<file path="src/rtl/sipo_shiftreg_if.sv">
// sipo_shiftreg_if
// Bundles the control, handshake and status signals of the serial-to-parallel
// receive shifter. The clock and reset are not part of this bundle.
//
// Signals:
//   clear_in     flush the partial word and the overrun flag
//   shift_in     sample bit_in on this clock edge
//   bit_in       serial data bit
//   ack_in       consumer accepts data_out
//   data_out     last completed word
//   valid_out    data_out holds a word that has not been acknowledged
//   busy_out     a partial word is in progress
//   overrun_out  sticky: a word was dropped because the holding register was full
//
// Modports:
//   master  the side that feeds bits and consumes words
//   slave   the receive shifter itself
interface sipo_shiftreg_if #(
   parameter int WIDTH = 8
);
   logic             clear_in;
   logic             shift_in;
   logic             bit_in;
   logic             ack_in;
   logic [WIDTH-1:0] data_out;
   logic             valid_out;
   logic             busy_out;
   logic             overrun_out;

   modport master (
      output clear_in, shift_in, bit_in, ack_in,
      input  data_out, valid_out, busy_out, overrun_out
   );

   modport slave (
      input  clear_in, shift_in, bit_in, ack_in,
      output data_out, valid_out, busy_out, overrun_out
   );
endinterface

</file>
<file path="src/rtl/sipo_hold_reg.sv">
// sipo_hold_reg
// One-word holding register that sits behind the receive shifter. It presents
// each completed word to the consumer with a valid/ack handshake and flags an
// overrun when a new word arrives while the previous one is still unread.
//
// Ports:
//   clock_in     system clock, rising edge
//   n_reset_in   asynchronous reset, active low
//   clear_in     clears the overrun flag (held word and valid are kept)
//   ack_in       consumer accepts data_out; ignored while valid_out is low
//   word_done    a complete word is available on word this cycle
//   word         the completed word
//   data_out     held word, stable while valid_out is high
//   valid_out    data_out holds an unacknowledged word
//   overrun_out  sticky overrun flag
module sipo_hold_reg #(
   parameter int WIDTH = 8
) (
   input  logic             clock_in,
   input  logic             n_reset_in,
   input  logic             clear_in,
   input  logic             ack_in,
   input  logic             word_done,
   input  logic [WIDTH-1:0] word,
   output logic [WIDTH-1:0] data_out,
   output logic             valid_out,
   output logic             overrun_out
);

   // The slot counts as free when empty, or when the consumer empties it on
   // this very edge, so a back-to-back word with an ack never overruns.
   logic hold_free;

   assign hold_free = !valid_out || ack_in;

   // Load a new word only into a free slot; otherwise drop it and remember the
   // loss. clear_in is applied last so it wins over a simultaneous overrun.
   always_ff @(posedge clock_in or negedge n_reset_in) begin
      if (!n_reset_in) begin
         data_out    <= '0;
         valid_out   <= 1'b0;
         overrun_out <= 1'b0;
      end else begin
         if (word_done) begin
            if (hold_free) begin
               data_out  <= word;
               valid_out <= 1'b1;
            end else begin
               overrun_out <= 1'b1;
            end
         end else if (valid_out && ack_in) begin
            valid_out <= 1'b0;
         end
         if (clear_in) begin
            overrun_out <= 1'b0;
         end
      end
   end

endmodule

</file>
<file path="src/rtl/sipo_shiftreg.sv">
// sipo_shiftreg
// Serial-to-parallel receive shift register. Assembles WIDTH bits strobed in by
// shift_in and hands each completed word to a one-word holding register with a
// valid/ack handshake and a sticky overrun flag.
//
// Parameters:
//   WIDTH  word width in bits (>= 2)
//   LEFT   0: LSB first, bits enter at the MSB and shift right
//          1: MSB first, bits enter at the LSB and shift left
//
// Ports:
//   clock_in    system clock, rising edge
//   n_reset_in  asynchronous reset, active low
//   bus         sipo_shiftreg_if slave modport (control, handshake, status)
module sipo_shiftreg #(
   parameter int WIDTH = 8,
   parameter bit LEFT  = 1'b0
) (
   input  logic              clock_in,
   input  logic              n_reset_in,
   sipo_shiftreg_if.slave    bus
);

   function automatic int clog2(input int value);
      int result;
      result = 0;
      for (int v = value - 1; v > 0; v = v >> 1) begin
         result++;
      end
      return result;
   endfunction

   localparam int              CNT_W      = clog2(WIDTH);
   localparam logic [CNT_W-1:0] LAST_COUNT = CNT_W'(WIDTH - 1);

   logic [WIDTH-1:0] shift_reg;
   logic [WIDTH-1:0] shift_next;
   logic [CNT_W-1:0] bit_count;
   logic             word_done;

   // The shifted value is formed once and used both as the register update and
   // as the completed word, so the word includes the bit sampled on this edge.
   always_comb begin
      shift_next = shift_reg;
      if (LEFT) begin
         shift_next = {shift_reg[WIDTH-2:0], bus.bit_in};
      end else begin
         shift_next = {bus.bit_in, shift_reg[WIDTH-1:1]};
      end
   end

   assign word_done = bus.shift_in && !bus.clear_in && (bit_count == LAST_COUNT);

   // Shift/count datapath. clear_in beats shift_in, and the count wraps to 0
   // on the completing edge so the next word starts without a gap cycle.
   always_ff @(posedge clock_in or negedge n_reset_in) begin
      if (!n_reset_in) begin
         shift_reg <= '0;
         bit_count <= '0;
      end else if (bus.clear_in) begin
         shift_reg <= '0;
         bit_count <= '0;
      end else if (bus.shift_in) begin
         shift_reg <= shift_next;
         if (word_done) begin
            bit_count <= '0;
         end else begin
            bit_count <= bit_count + CNT_W'(1);
         end
      end
   end

   assign bus.busy_out = (bit_count != '0);

   sipo_hold_reg #(
      .WIDTH (WIDTH)
   ) u_hold (
      .clock_in    (clock_in),
      .n_reset_in  (n_reset_in),
      .clear_in    (bus.clear_in),
      .ack_in      (bus.ack_in),
      .word_done   (word_done),
      .word        (shift_next),
      .data_out    (bus.data_out),
      .valid_out   (bus.valid_out),
      .overrun_out (bus.overrun_out)
   );

endmodule

</file>
<file path="src/flat_wrapper.sv">
// flat-port wrapper written by rule: the top's interface ports become plain ports
module sipo_shiftreg_flat 
#(
   parameter int WIDTH = 8,
   parameter bit LEFT  = 1'b0
)
  (clock_in, n_reset_in, bus_clear_in, bus_shift_in, bus_bit_in, bus_ack_in, bus_data_out, bus_valid_out, bus_busy_out, bus_overrun_out);
  sipo_shiftreg_if #(.WIDTH(WIDTH)) bus_i ();
  input  logic clock_in;
  input  logic n_reset_in;
  input wire logic [$bits(bus_i.clear_in)-1:0] bus_clear_in;
  input wire logic [$bits(bus_i.shift_in)-1:0] bus_shift_in;
  input wire logic [$bits(bus_i.bit_in)-1:0] bus_bit_in;
  input wire logic [$bits(bus_i.ack_in)-1:0] bus_ack_in;
  output wire logic [$bits(bus_i.data_out)-1:0] bus_data_out;
  output wire logic [$bits(bus_i.valid_out)-1:0] bus_valid_out;
  output wire logic [$bits(bus_i.busy_out)-1:0] bus_busy_out;
  output wire logic [$bits(bus_i.overrun_out)-1:0] bus_overrun_out;
  assign bus_i.clear_in = bus_clear_in;
  assign bus_i.shift_in = bus_shift_in;
  assign bus_i.bit_in = bus_bit_in;
  assign bus_i.ack_in = bus_ack_in;
  assign bus_data_out = bus_i.data_out;
  assign bus_valid_out = bus_i.valid_out;
  assign bus_busy_out = bus_i.busy_out;
  assign bus_overrun_out = bus_i.overrun_out;
  sipo_shiftreg #(.WIDTH(WIDTH), .LEFT(LEFT)) u_core (.clock_in(clock_in), .n_reset_in(n_reset_in), .bus(bus_i));
endmodule
</file>
<file path="config.mk">
export PLATFORM = ihp-sg13g2
export DESIGN_NAME = sipo_shiftreg_flat
export DESIGN_NICKNAME = d
export VERILOG_FILES = /design/src/rtl/sipo_shiftreg_if.sv /design/src/rtl/sipo_hold_reg.sv /design/src/rtl/sipo_shiftreg.sv /design/src/flat_wrapper.sv
export SDC_FILE = /design/constraint.sdc
export NUM_CORES = 1
export LEC_CHECK = 0
export ABC_AREA = 1
export BUFFER_PORTS_ARGS = -buffer_cell sg13g2_buf_2
export CELL_PAD_IN_SITES_DETAIL_PLACEMENT = 1
export CELL_PAD_IN_SITES_GLOBAL_PLACEMENT = 1
export CORE_AREA = 20 20 83 86
export DETAILED_ROUTE_END_ITERATION = 12
export DIE_AREA = 0 0 103 106
export PLACE_DENSITY_LB_ADDON = 0.08
export SYNTH_ARGS = -nofsm -noshare
export SYNTH_HDL_FRONTEND = slang
export SYNTH_SLANG_ARGS = --single-unit
</file>
<file path="constraint.sdc">
create_clock -name clock_in -period 1.1 [get_ports clock_in]
set_input_delay 0.055 -clock clock_in [delete_from_list [all_inputs] [get_ports clock_in]]
set_output_delay 0.055 -clock clock_in [all_outputs]
set_load 0.005 [all_outputs]
</file>
==> results.md, run 1 <==
* Post-Syn Area at 1589 sq um
* Final Hold Viols at 0
* Top cells by area, synth: dfrbpq_1, nand2_1, nand4_1, o21ai_1, inv_1
* Metal3 GRT Util at 6.090%
* Sequential-to-total area share from yosys stat at 61.64%
* Sinks on Clock Net at 20
* Fill count at 263
* Sw Share at 14.94%
* CP max stage cell: dfrbpq_1
* FF/Latch Area at 979.8 sq um
* Full die area at 10920 sq um
* Average size of a mapped cell at 17.66 sq um
* Core Area at 3774 sq um
* Worst setup SP type: flip-flop
* Peak Freq at 1151 MHz
* Worst-Margin Slew at 0.2175 ns
* Yosys top cell by area: dfrbpq_1
* Hold slack at 0.04624 ns
* RSZ-0062 raised after global routing: no
* P_int at 1099 uW
* Leak at 0.1200 uW
* Hold/Removal Path Class: input pin to flip-flop
* Final Setup Violations at 0
* Antenna Nets Post-Route at 0
* Setup Crit Path Kind: flip-flop to flip-flop
* Net Switching at 193.0 uW
* Clock Skews at 0.005695 ns
* CP max stage delay at 0.23 ns
* Post-CTS setup buffer count at 0
* Worst setup EP type: flip-flop
* Pwr/cell area at 721.6 nW/um^2
* Max Slew Vio Count at 0
* Tapcells at 0
* Worst slew margin at 91.33%
* CTS clk-pin slew, worst paths at 0.06 ns
* Final worst path period need at 0.8688 ns
* Status: finished, final reports clean
* Die width at 103 um
* Vias per cell at 5.861
* # rows at 16
* Area Growth Syn to Fin at 12.67%
* Synth Register Bits at 20
* Mapped Cells at 90
* Final Wtd Congestion at 0.4731
* DR WL/cell at 23.91 um
* Initial antenna violation count at 0
* CTS buffer count at 5
* Initial DRC Count at 21
* Clock Power Share at 19.0%
* CTS max path bufs at 2
* VDD IR max at 5.542 mV
* Post-DP HPWL at 2088 um
* H-tree levels at 2
* CTS tree: done
* GR Overflow Total at 0
* Max_cap viols at 0
* Post-route DRC violation count at 0
* Yosys top cell area share at 61.64%
* Seq pwr share at 76.9%
* Bufs and invs on worst path at 1
* First-pass DRT Iterations at 4
* Comb power frac at 4.0%
* GRT Total Usage at 3.786%
* Commonest non-fill, non-tap cell in the layout: nand2_1
* Clock latency on the worst-skew pair at 0.20 ns
* # port buffers at 16
* GRT Metal4 Usage at 0%
* Ratio of cells with drive above 1 in the final layout at 23.48%
* Most used routing layer: Metal2
* Tcrit/Tclk final at 78.98%
* Routed WL at 2750 um
* Max reg flops at 8
* Metal2 Track Usage GR at 9.563%
* WP data required at 1.18 ns
* Syn_nets at 96
* Die height at 106 um
* Vias at 674
* Worst EP arrival at 0.95 ns
* Commonest non-fill, non-tap cells in the layout: nand2_1, buf_2, dfrbpq_1
* # diodes at 0
* # IOs at 17
* Netlist cell types at 18
* Vias in the first global route at 730
* Maximum fanout along the worst path at 8
* Max-fanout violation count at 0
* Setup Total Neg Slack at 0 ns
* First-pass GRT wire length at 4392 um
* Largest net degree at the start of global routing at 9
* Clk root buf: buf_2
* Starting Density at 42.12%
* Crit path cell chain: nand2_2, nor2_2, buf_1, nand4_1, nand2_1
* Final net count at 123
* Yosys warns at 1
* Critical path's top delay family: simple AND/OR/NAND/NOR gates
* Multi-input gate area at 502.6 sq um
==> path summary, 6_finish.rpt <==
| kind | from | endpoint | slack [ns] | cells past startpoint |
|---|---|---|---|---|
| setup / recovery | u_core.bit_count[0]$_DFFE_PN0P_ | u_core.u_hold.data_out[1]$_DFFE_PN0P_ | 0.23 | 5 |
| hold / removal | bus_bit_in | u_core.shift_reg[7]$_DFFE_PN0P_ | 0.05 | 3 |
| setup reg to reg | u_core.bit_count[0]$_DFFE_PN0P_ | u_core.u_hold.data_out[1]$_DFFE_PN0P_ | 0.23 | 5 |
| hold reg to reg | u_core.u_hold.data_out[5]$_DFFE_PN0P_ | u_core.u_hold.data_out[5]$_DFFE_PN0P_ | 0.29 | 2 |
| max in group asynchronous | n_reset_in | u_core.u_hold.data_out[3]$_DFFE_PN0P_ | 0.73 | 2 |
| min in group asynchronous | n_reset_in | u_core.shift_reg[7]$_DFFE_PN0P_ | 0.08 | 1 |
==> routing by layer <==
layer,vias to the layer above,wire length [um]
Metal5,-,0
Metal4,0,23
Metal3,6,1280
Metal2,305,1446
Metal1,363,-
==> cell type report <==
class / instances / share of cell area (%)
Timing Repair Buffer: 24 / 11.85
Clock buffer: 5 / 2.533
Sequential cell: 20 / 54.71
Inverter: 9 / 2.837
Multi-Input combinational cell: 57 / 28.06
==> logic make-up after synthesis <==
| group | Yosys count | share of synthesized area (%) |
|---|---|---|
| buffers and inverters | 13 | 6.735 |
| AO/OA/AOI/OAI | 11 | 6.279 |
| flip-flops | 20 | 61.64 |
| AND/OR/NAND/NOR | 46 | 25.34 |
==> power groups by stage <==
stage	clock, uW	combinational [uW]	sequential [uW]
5_1_grt	276	58.8	993
3_3_place_gp	0	49.6	1010
3_5_place_dp	0	50.7	1010
2_1_floorplan	0	21.2	1010
6_report	246	52.2	994
4_1_cts	252	53.0	994
==> stage by stage <==
step / util [%] / total power (uW) / cells / worst slack, ns / cell area [sq um]
after floorplan: - / 1032 / 90 / 0.4095 / 1589
after global placement: 45.82 / 1060 / 109 / 0.2806 / 1729
after detailed placement: 45.82 / 1062 / 109 / 0.2542 / 1729
after CTS: 47.45 / 1299 / 115 / 0.2266 / 1791
after global routing: 47.45 / 1327 / 115 / 0.1498 / 1791
final: 47.45 / 1292 / 115 / 0.2312 / 1791
==> Yosys cell counts <==
library cell  number
nand2b_1           1
buf_4              1
nand4_1            8
o21ai_1            9
nand3_1            4
nand2_2            3
dfrbpq_1          20
nor2_2             1
a21oi_1            2
or3_1              1
nor3_1             2
nand2b_2           1
inv_2              1
buf_8              1
buf_2              2
nand2_1           24
nor2_1             1
inv_1              8
==> worst min-delay path, cell delays in order <==
cell and delay, ns:
buf_2 0.07, nand3_1 0.05, o21ai_1 0.04
==> what timing repair did <==
action / CTS / global route
hold buffers: 1 / 0
gates resized for setup: 0 / 0
hold endpoints to repair: 2 / 0
No activity file was read; power rests on OpenSTA's default activity.
==> run 2: changes to the inputs <==
==> constraint.sdc (replaced) <==
create_clock -name clock_in -period 0.8 [get_ports clock_in]
set_input_delay 0.04 -clock clock_in [delete_from_list [all_inputs] [get_ports clock_in]]
set_output_delay 0.04 -clock clock_in [all_outputs]
set_load 0.005 [all_outputs]
==> run 2 against run 1 <==
  * Sequential power increased by 38%
  * Non-clock buffer count increased by 5
  * Design area increased by 4.3%
  * Fmax increased by 9.2%
  * Cell count increased by 4.3%
  * Flip-flop and latch count unchanged
  * Critical endpoint is now u_core.u_hold.data_out[6]$_DFFE_PN0P_
==> results.md, run 2 (synthesized netlist as in run 1, its figures left out) <==
* Vias in the first global route at 761
* Antenna Nets Post-Route at 0
* Final Cell Area at 1867 sq um
* Final Setup Violations at 0
* Worst-Margin Slew at 0.2279 ns
* HP Start: bus_bit_in
* Vias at 697
* Core Area at 3774 sq um
* CTS buffer count at 5
* Hold slack at 0.03052 ns
* GRT Total Usage at 4.017%
* WP data required at 0.88 ns
* Die height at 106 um
* Clk root buf: buf_2
* Post-route DRC violation count at 0
* Post-DP HPWL at 2121 um
* Worst setup EP type: flip-flop
* # port buffers at 16
* Max Slew Vio Count at 0
* Area Growth Syn to Fin at 17.47%
* Max reg flops at 8
* Commonest non-fill, non-tap cell in the layout: buf_2
* Leak at 0.1144 uW
* # diodes at 0
* Sinks on Clock Net at 20
* DR WL/cell at 24.07 um
* Pwr/cell area at 954.2 nW/um^2
* Full die area at 10920 sq um
* Final net count at 128
* Hold depth at 3
* Max-fanout violation count at 0
* CTS clk-pin slew, worst paths at 0.06 ns
* Hold/Removal Path Class: input pin to flip-flop
* RSZ-0062 raised after global routing: yes
* DP Area at 1745 sq um
* # rows at 16
* Clock Skews at 0.006161 ns
* Largest net degree at the start of global routing at 9
* Vias per cell at 5.808
* Commonest non-fill, non-tap cells in the layout: buf_2, nand2_1, dfrbpq_1
* CTS max path bufs at 2
* First-pass GRT wire length at 4608 um
* Peak Freq at 1257 MHz
* Setup Crit Path Kind: flip-flop to flip-flop
* Clock latency on the worst-skew pair at 0.20 ns
* Initial DRC Count at 56
* Die width at 103 um
* Worst EP arrival at 0.88 ns
* Ratio of cells with drive above 1 in the final layout at 30.83%
* Tapcells at 0
* GR Overflow Total at 0
* Worst r2r src: u_core.bit_count[1]$_DFFE_PN0P_
* H-tree levels at 2
* Final worst path period need at 0.7958 ns
* Cells on worst reg2reg path at 6
* CTS tree: done
* Worst setup SP type: flip-flop
* Max_cap viols at 0
* Final Hold Viols at 0
* Status: finished, final reports clean
* # IOs at 17
* Final Wtd Congestion at 0.4742
* Worst Hold End: u_core.shift_reg[7]$_DFFE_PN0P_
* Tcrit/Tclk final at 99.48%
* Starting Density at 42.12%
* Routed WL at 2888 um
* Fill count at 272
* Setup Total Neg Slack at 0 ns
* Worst slew margin at 90.91%
* First-pass DRT Iterations at 4
* Reg2reg setup slack at 0.004 ns
* VDD IR max at 4.717 mV
* Capturing point of the worst reg2reg path: u_core.u_hold.data_out[6]$_DFFE_PN0P_
* Maximum fanout along the worst path at 8
* Initial antenna violation count at 0
==> run 2: cell types whose count changed in the layout (fill, tap and decap cells not counted), sizes merged <==
cell and delta:
buf +5
==> run 2: area by class of cell <==
class | count | area, sq um | area share (%)
Clock buffer | 5 | 45.36 | 2.430
Timing Repair Buffer | 29 | 279.4 | 14.97
Inverter | 9 | 50.80 | 2.721
Sequential cell | 20 | 985.2 | 52.77
Multi-Input combinational cell | 57 | 506.2 | 27.11
==> run 2: report_power, final <==
part | internal (uW) | switching [uW] | total (uW)
clock | 124 | 207 | 331
sequential | 1360 | 6.30 | 1370
combinational | 31.5 | 49.2 | 80.8
total | 1520 | 262 | 1780
==> run 2: worst max path at each step <==
stage	endpoint	slack (ns)	from	cells after the start
floorplan	u_core.u_hold.data_out[0]$_DFFE_PN0P_	0.11	u_core.bit_count[0]$_DFFE_PN0P_	6
global placement	u_core.u_hold.data_out[1]$_DFFE_PN0P_	0.04	u_core.bit_count[1]$_DFFE_PN0P_	5
detailed placement	u_core.u_hold.overrun_out$_DFFE_PN0P_	0.01	u_core.bit_count[1]$_DFFE_PN0P_	5
CTS	u_core.u_hold.data_out[2]$_DFFE_PN0P_	0.004	u_core.bit_count[2]$_DFFE_PN0P_	6
global route	u_core.u_hold.data_out[0]$_DFFE_PN0P_	-0.04	u_core.bit_count[1]$_DFFE_PN0P_	6
finish	u_core.u_hold.data_out[6]$_DFFE_PN0P_	0.004	u_core.bit_count[1]$_DFFE_PN0P_	6
==> run 2: per-layer routing <==
layer | vias to the layer above | GRT usage, % | routed length (um)
Metal3 | 8 | 6.221 | 1300
Metal5 | - | 0 | 0
Metal4 | 0 | 0 | 31
Metal1 | 375 | - | -
Metal2 | 314 | 10.48 | 1555
==> run 2: what timing repair did <==
action | CTS | global route
pin swaps | 1 | 3
resized for setup | 3 | 4
endpoints found under the hold margin | 2 | 0
hold buffers | 1 | 0
setup buffers | 0 | 4
endpoints found under the setup margin | 5 | 10
==> run 2: critical path, stage by stage (launching register included) <==
cell and delay, ns:
dfrbpq_2 0.21, nand2_2 0.06, nor2_2 0.12, nand3_1 0.10
buf_4 0.11, nand2_1 0.04, nand2_1 0.05
==> run 2: per-stage QoR <==
| stage | setup slack, ns | utilization, % | cells | power, uW |
|---|---|---|---|---|
| 3_5_place_dp | 0.01034 | 46.25 | 110 | 1463 |
| 4_1_cts | 0.003562 | 48.46 | 116 | 1783 |
| 6_report | 0.004154 | 49.47 | 120 | 1782 |
| 3_3_place_gp | 0.03809 | 46.25 | 110 | 1461 |
| 5_1_grt | -0.03787 | 49.47 | 120 | 1836 |
| 2_1_floorplan | 0.1095 | - | 90 | 1419 |
==> run 3: changes to the inputs <==
--- a/config.mk
+++ b/config.mk
@@ -12,7 +12,9 @@
 export CORE_AREA = 20 20 83 86
 export DETAILED_ROUTE_END_ITERATION = 12
 export DIE_AREA = 0 0 103 106
+export GPL_TIMING_DRIVEN = 0
 export PLACE_DENSITY_LB_ADDON = 0.08
+export RECOVER_POWER = 50
 export SYNTH_ARGS = -nofsm -noshare
 export SYNTH_HDL_FRONTEND = slang
 export SYNTH_SLANG_ARGS = --single-unit
==> run 3 against run 2 <==
  * The run now ends with negative setup slack unresolved
  * Combinational power grew 4.0%
  * Clock-buffer cell count did not move
  * Total power up 0.34%
  * Via count is 6.0% higher
  * Non-clock buffer count is 6 higher
  * Flip-flop and latch count did not move
  * Die area is the same
  * Sequential power about the same
  * Fmax is 1.7% lower
  * Sequential share of layout area shrank 2.7 points
  * Highest routed layer unchanged
==> results.md, run 3 (synthesized netlist as in run 1, its figures left out) <==
* Tapcells at 0
* Tcrit/Tclk final at 101.2%
* Setup Crit Path Kind: flip-flop to flip-flop
* VDD IR max at 3.941 mV
* # IOs at 17
* Commonest non-fill, non-tap cell in the layout: nand2_1
* FF/Latch Area at 985.2 sq um
* DR WL/cell at 25.23 um
* Pwr/cell area at 908.0 nW/um^2
* Total power at 1788 uW
* Critical path origin: u_core.bit_count[0]$_DFFE_PN0P_
* First-pass DRT Iterations at 4
* Final Cell Area at 1969 sq um
* Max Slew Vio Count at 0
* Cells on worst reg2reg path at 6
* Die width at 103 um
* Final Hold Viols at 0
* CTS clk-pin slew, worst paths at 0.06 ns
* Hold depth at 3
* Post-layout util at 52.16%
* Post-DP HPWL at 2291 um
* Initial antenna violation count at 0
* Initial DRC Count at 34
* Reg2reg setup slack at -0.009 ns
* Capturing point of the worst reg2reg path: u_core.u_hold.overrun_out$_DFFE_PN0P_
* Maximum fanout along the worst path at 8
* Worst slew margin at 90.41%
* Vias at 739
* # diodes at 0
* Max reg flops at 8
* Post-route DRC violation count at 0
* Worst-Margin Slew at 0.2404 ns
* Leak at 0.1100 uW
* Sinks on Clock Net at 20
* Multi-input gate area at 513.5 sq um
* # port buffers at 16
* Ratio of cells with drive above 1 in the final layout at 28.57%
* Core Area at 3774 sq um
* Max_cap viols at 0
* Worst setup SP type: flip-flop
* Final net count at 134
* Largest net degree at the start of global routing at 9
* Die height at 106 um
* Starting Density at 42.12%
* WP data required at 0.87 ns
* Routed WL at 3179 um
* Hold/Removal Path Class: input pin to flip-flop
* Worst setup EP type: flip-flop
* Area Growth Syn to Fin at 23.86%
* Vias per cell at 5.865
* Antenna Nets Post-Route at 0
* Full die area at 10920 sq um
* Final Wtd Congestion at 0.4733
* Fill count at 269
* Final worst path period need at 0.8093 ns
* Clock Skews at 0.004106 ns
* Vias in the first global route at 800
* # rows at 16
* Clock latency on the worst-skew pair at 0.19 ns
* Max-fanout violation count at 0
* PnR worst setup slack at -0.009293 ns
* RSZ-0062 raised after global routing: yes
* Setup Total Neg Slack at -0.02157 ns
* CTS max path bufs at 2
* Status: finished with violations
* Peak Freq at 1236 MHz
* Worst r2r src: u_core.bit_count[0]$_DFFE_PN0P_
* Final Setup Violations at 3
* DP Area at 1778 sq um
* CTS buffer count at 5
* Failing checks: negative setup slack
* GR Overflow Total at 0
* Commonest non-fill, non-tap cells in the layout: nand2_1, buf_2, dfrbpq_1
* First-pass GRT wire length at 4924 um
* H-tree levels at 2
* Clk root buf: buf_2
* CTS tree: done
* Dpl ws at -0.1665 ns
* Crit path to: u_core.u_hold.overrun_out$_DFFE_PN0P_
* GRT Total Usage at 4.431%
* Worst EP arrival at 0.88 ns
[run 3: cell types whose count changed in the layout (fill, tap and decap cells not counted)]
cell / change
nand2_1: -2
buf_16: +1
buf_1: +9
buf_4: +1
nand2_2: +2
buf_2: -6
buf_8: +1
[run 3: worst max-delay path: stages, from the launching register on]
cell and delay (ns):
dfrbpq_2 0.20, nand2_2 0.07, nor2_2 0.10, buf_8 0.10
buf_16 0.07, nand2_2 0.06, o21ai_1 0.09
[run 3: layout make-up]
cell class | count | area share (%)
buffer | 4 | 2.857
sequential | 20 | 50.05
clock buffer | 5 | 2.304
inverter | 9 | 2.581
multi-input combinational | 57 | 26.08
timing repair buffer | 31 | 16.13
[run 3: power by group]
group / internal, uW / switching, uW / total, uW
clock network: 125 / 211 / 336
registers: 1360 / 5.55 / 1370
logic: 32.2 / 51.8 / 84.0
[run 3: what timing repair did]
item | in CTS | in global routing
pin swaps | 2 | 10
setup endpoints to repair | 10 | 12
setup buffers | 9 | 1
hold endpoints to repair | 2 | 0
resized for setup | 9 | 5
cloned | 0 | 0
hold buffers | 1 | 0
[run 3: through the flow]
| stage | hold WS [ns] | std cells |
|---|---|---|
| 2_1_floorplan | 0.09869 | 90 |
| 3_3_place_gp | 0.1864 | 106 |
| 3_5_place_dp | 0.1876 | 112 |
| 4_1_cts | 0.02644 | 126 |
| 5_1_grt | 0.01951 | 126 |
| 6_report | 0.02680 | 126 |
[run 3: routing by layer]
| layer | wire [um] | GRT usage, % | vias to the layer above |
|---|---|---|---|
| Metal5 | 0 | 0 | - |
| Metal4 | 23 | 0 | 0 |
| Metal3 | 1408 | 7.143 | 4 |
| Metal2 | 1747 | 11.17 | 347 |
| Metal1 | - | - | 388 |
[run 3: how the worst min path moves through the flow]
| stage | slack (ns) | to | from |
|---|---|---|---|
| after floorplan | 0.1 | u_core.bit_count[0]$_DFFE_PN0P_ | bus_clear_in |
| after detailed placement | 0.19 | u_core.bit_count[2]$_DFFE_PN0P_ | bus_clear_in |
| after CTS | 0.03 | u_core.shift_reg[7]$_DFFE_PN0P_ | bus_bit_in |
| after global routing | 0.02 | u_core.u_hold.data_out[7]$_DFFE_PN0P_ | bus_bit_in |
| final | 0.03 | u_core.u_hold.data_out[7]$_DFFE_PN0P_ | bus_bit_in |
| after global placement | 0.19 | u_core.bit_count[0]$_DFFE_PN0P_ | bus_clear_in |
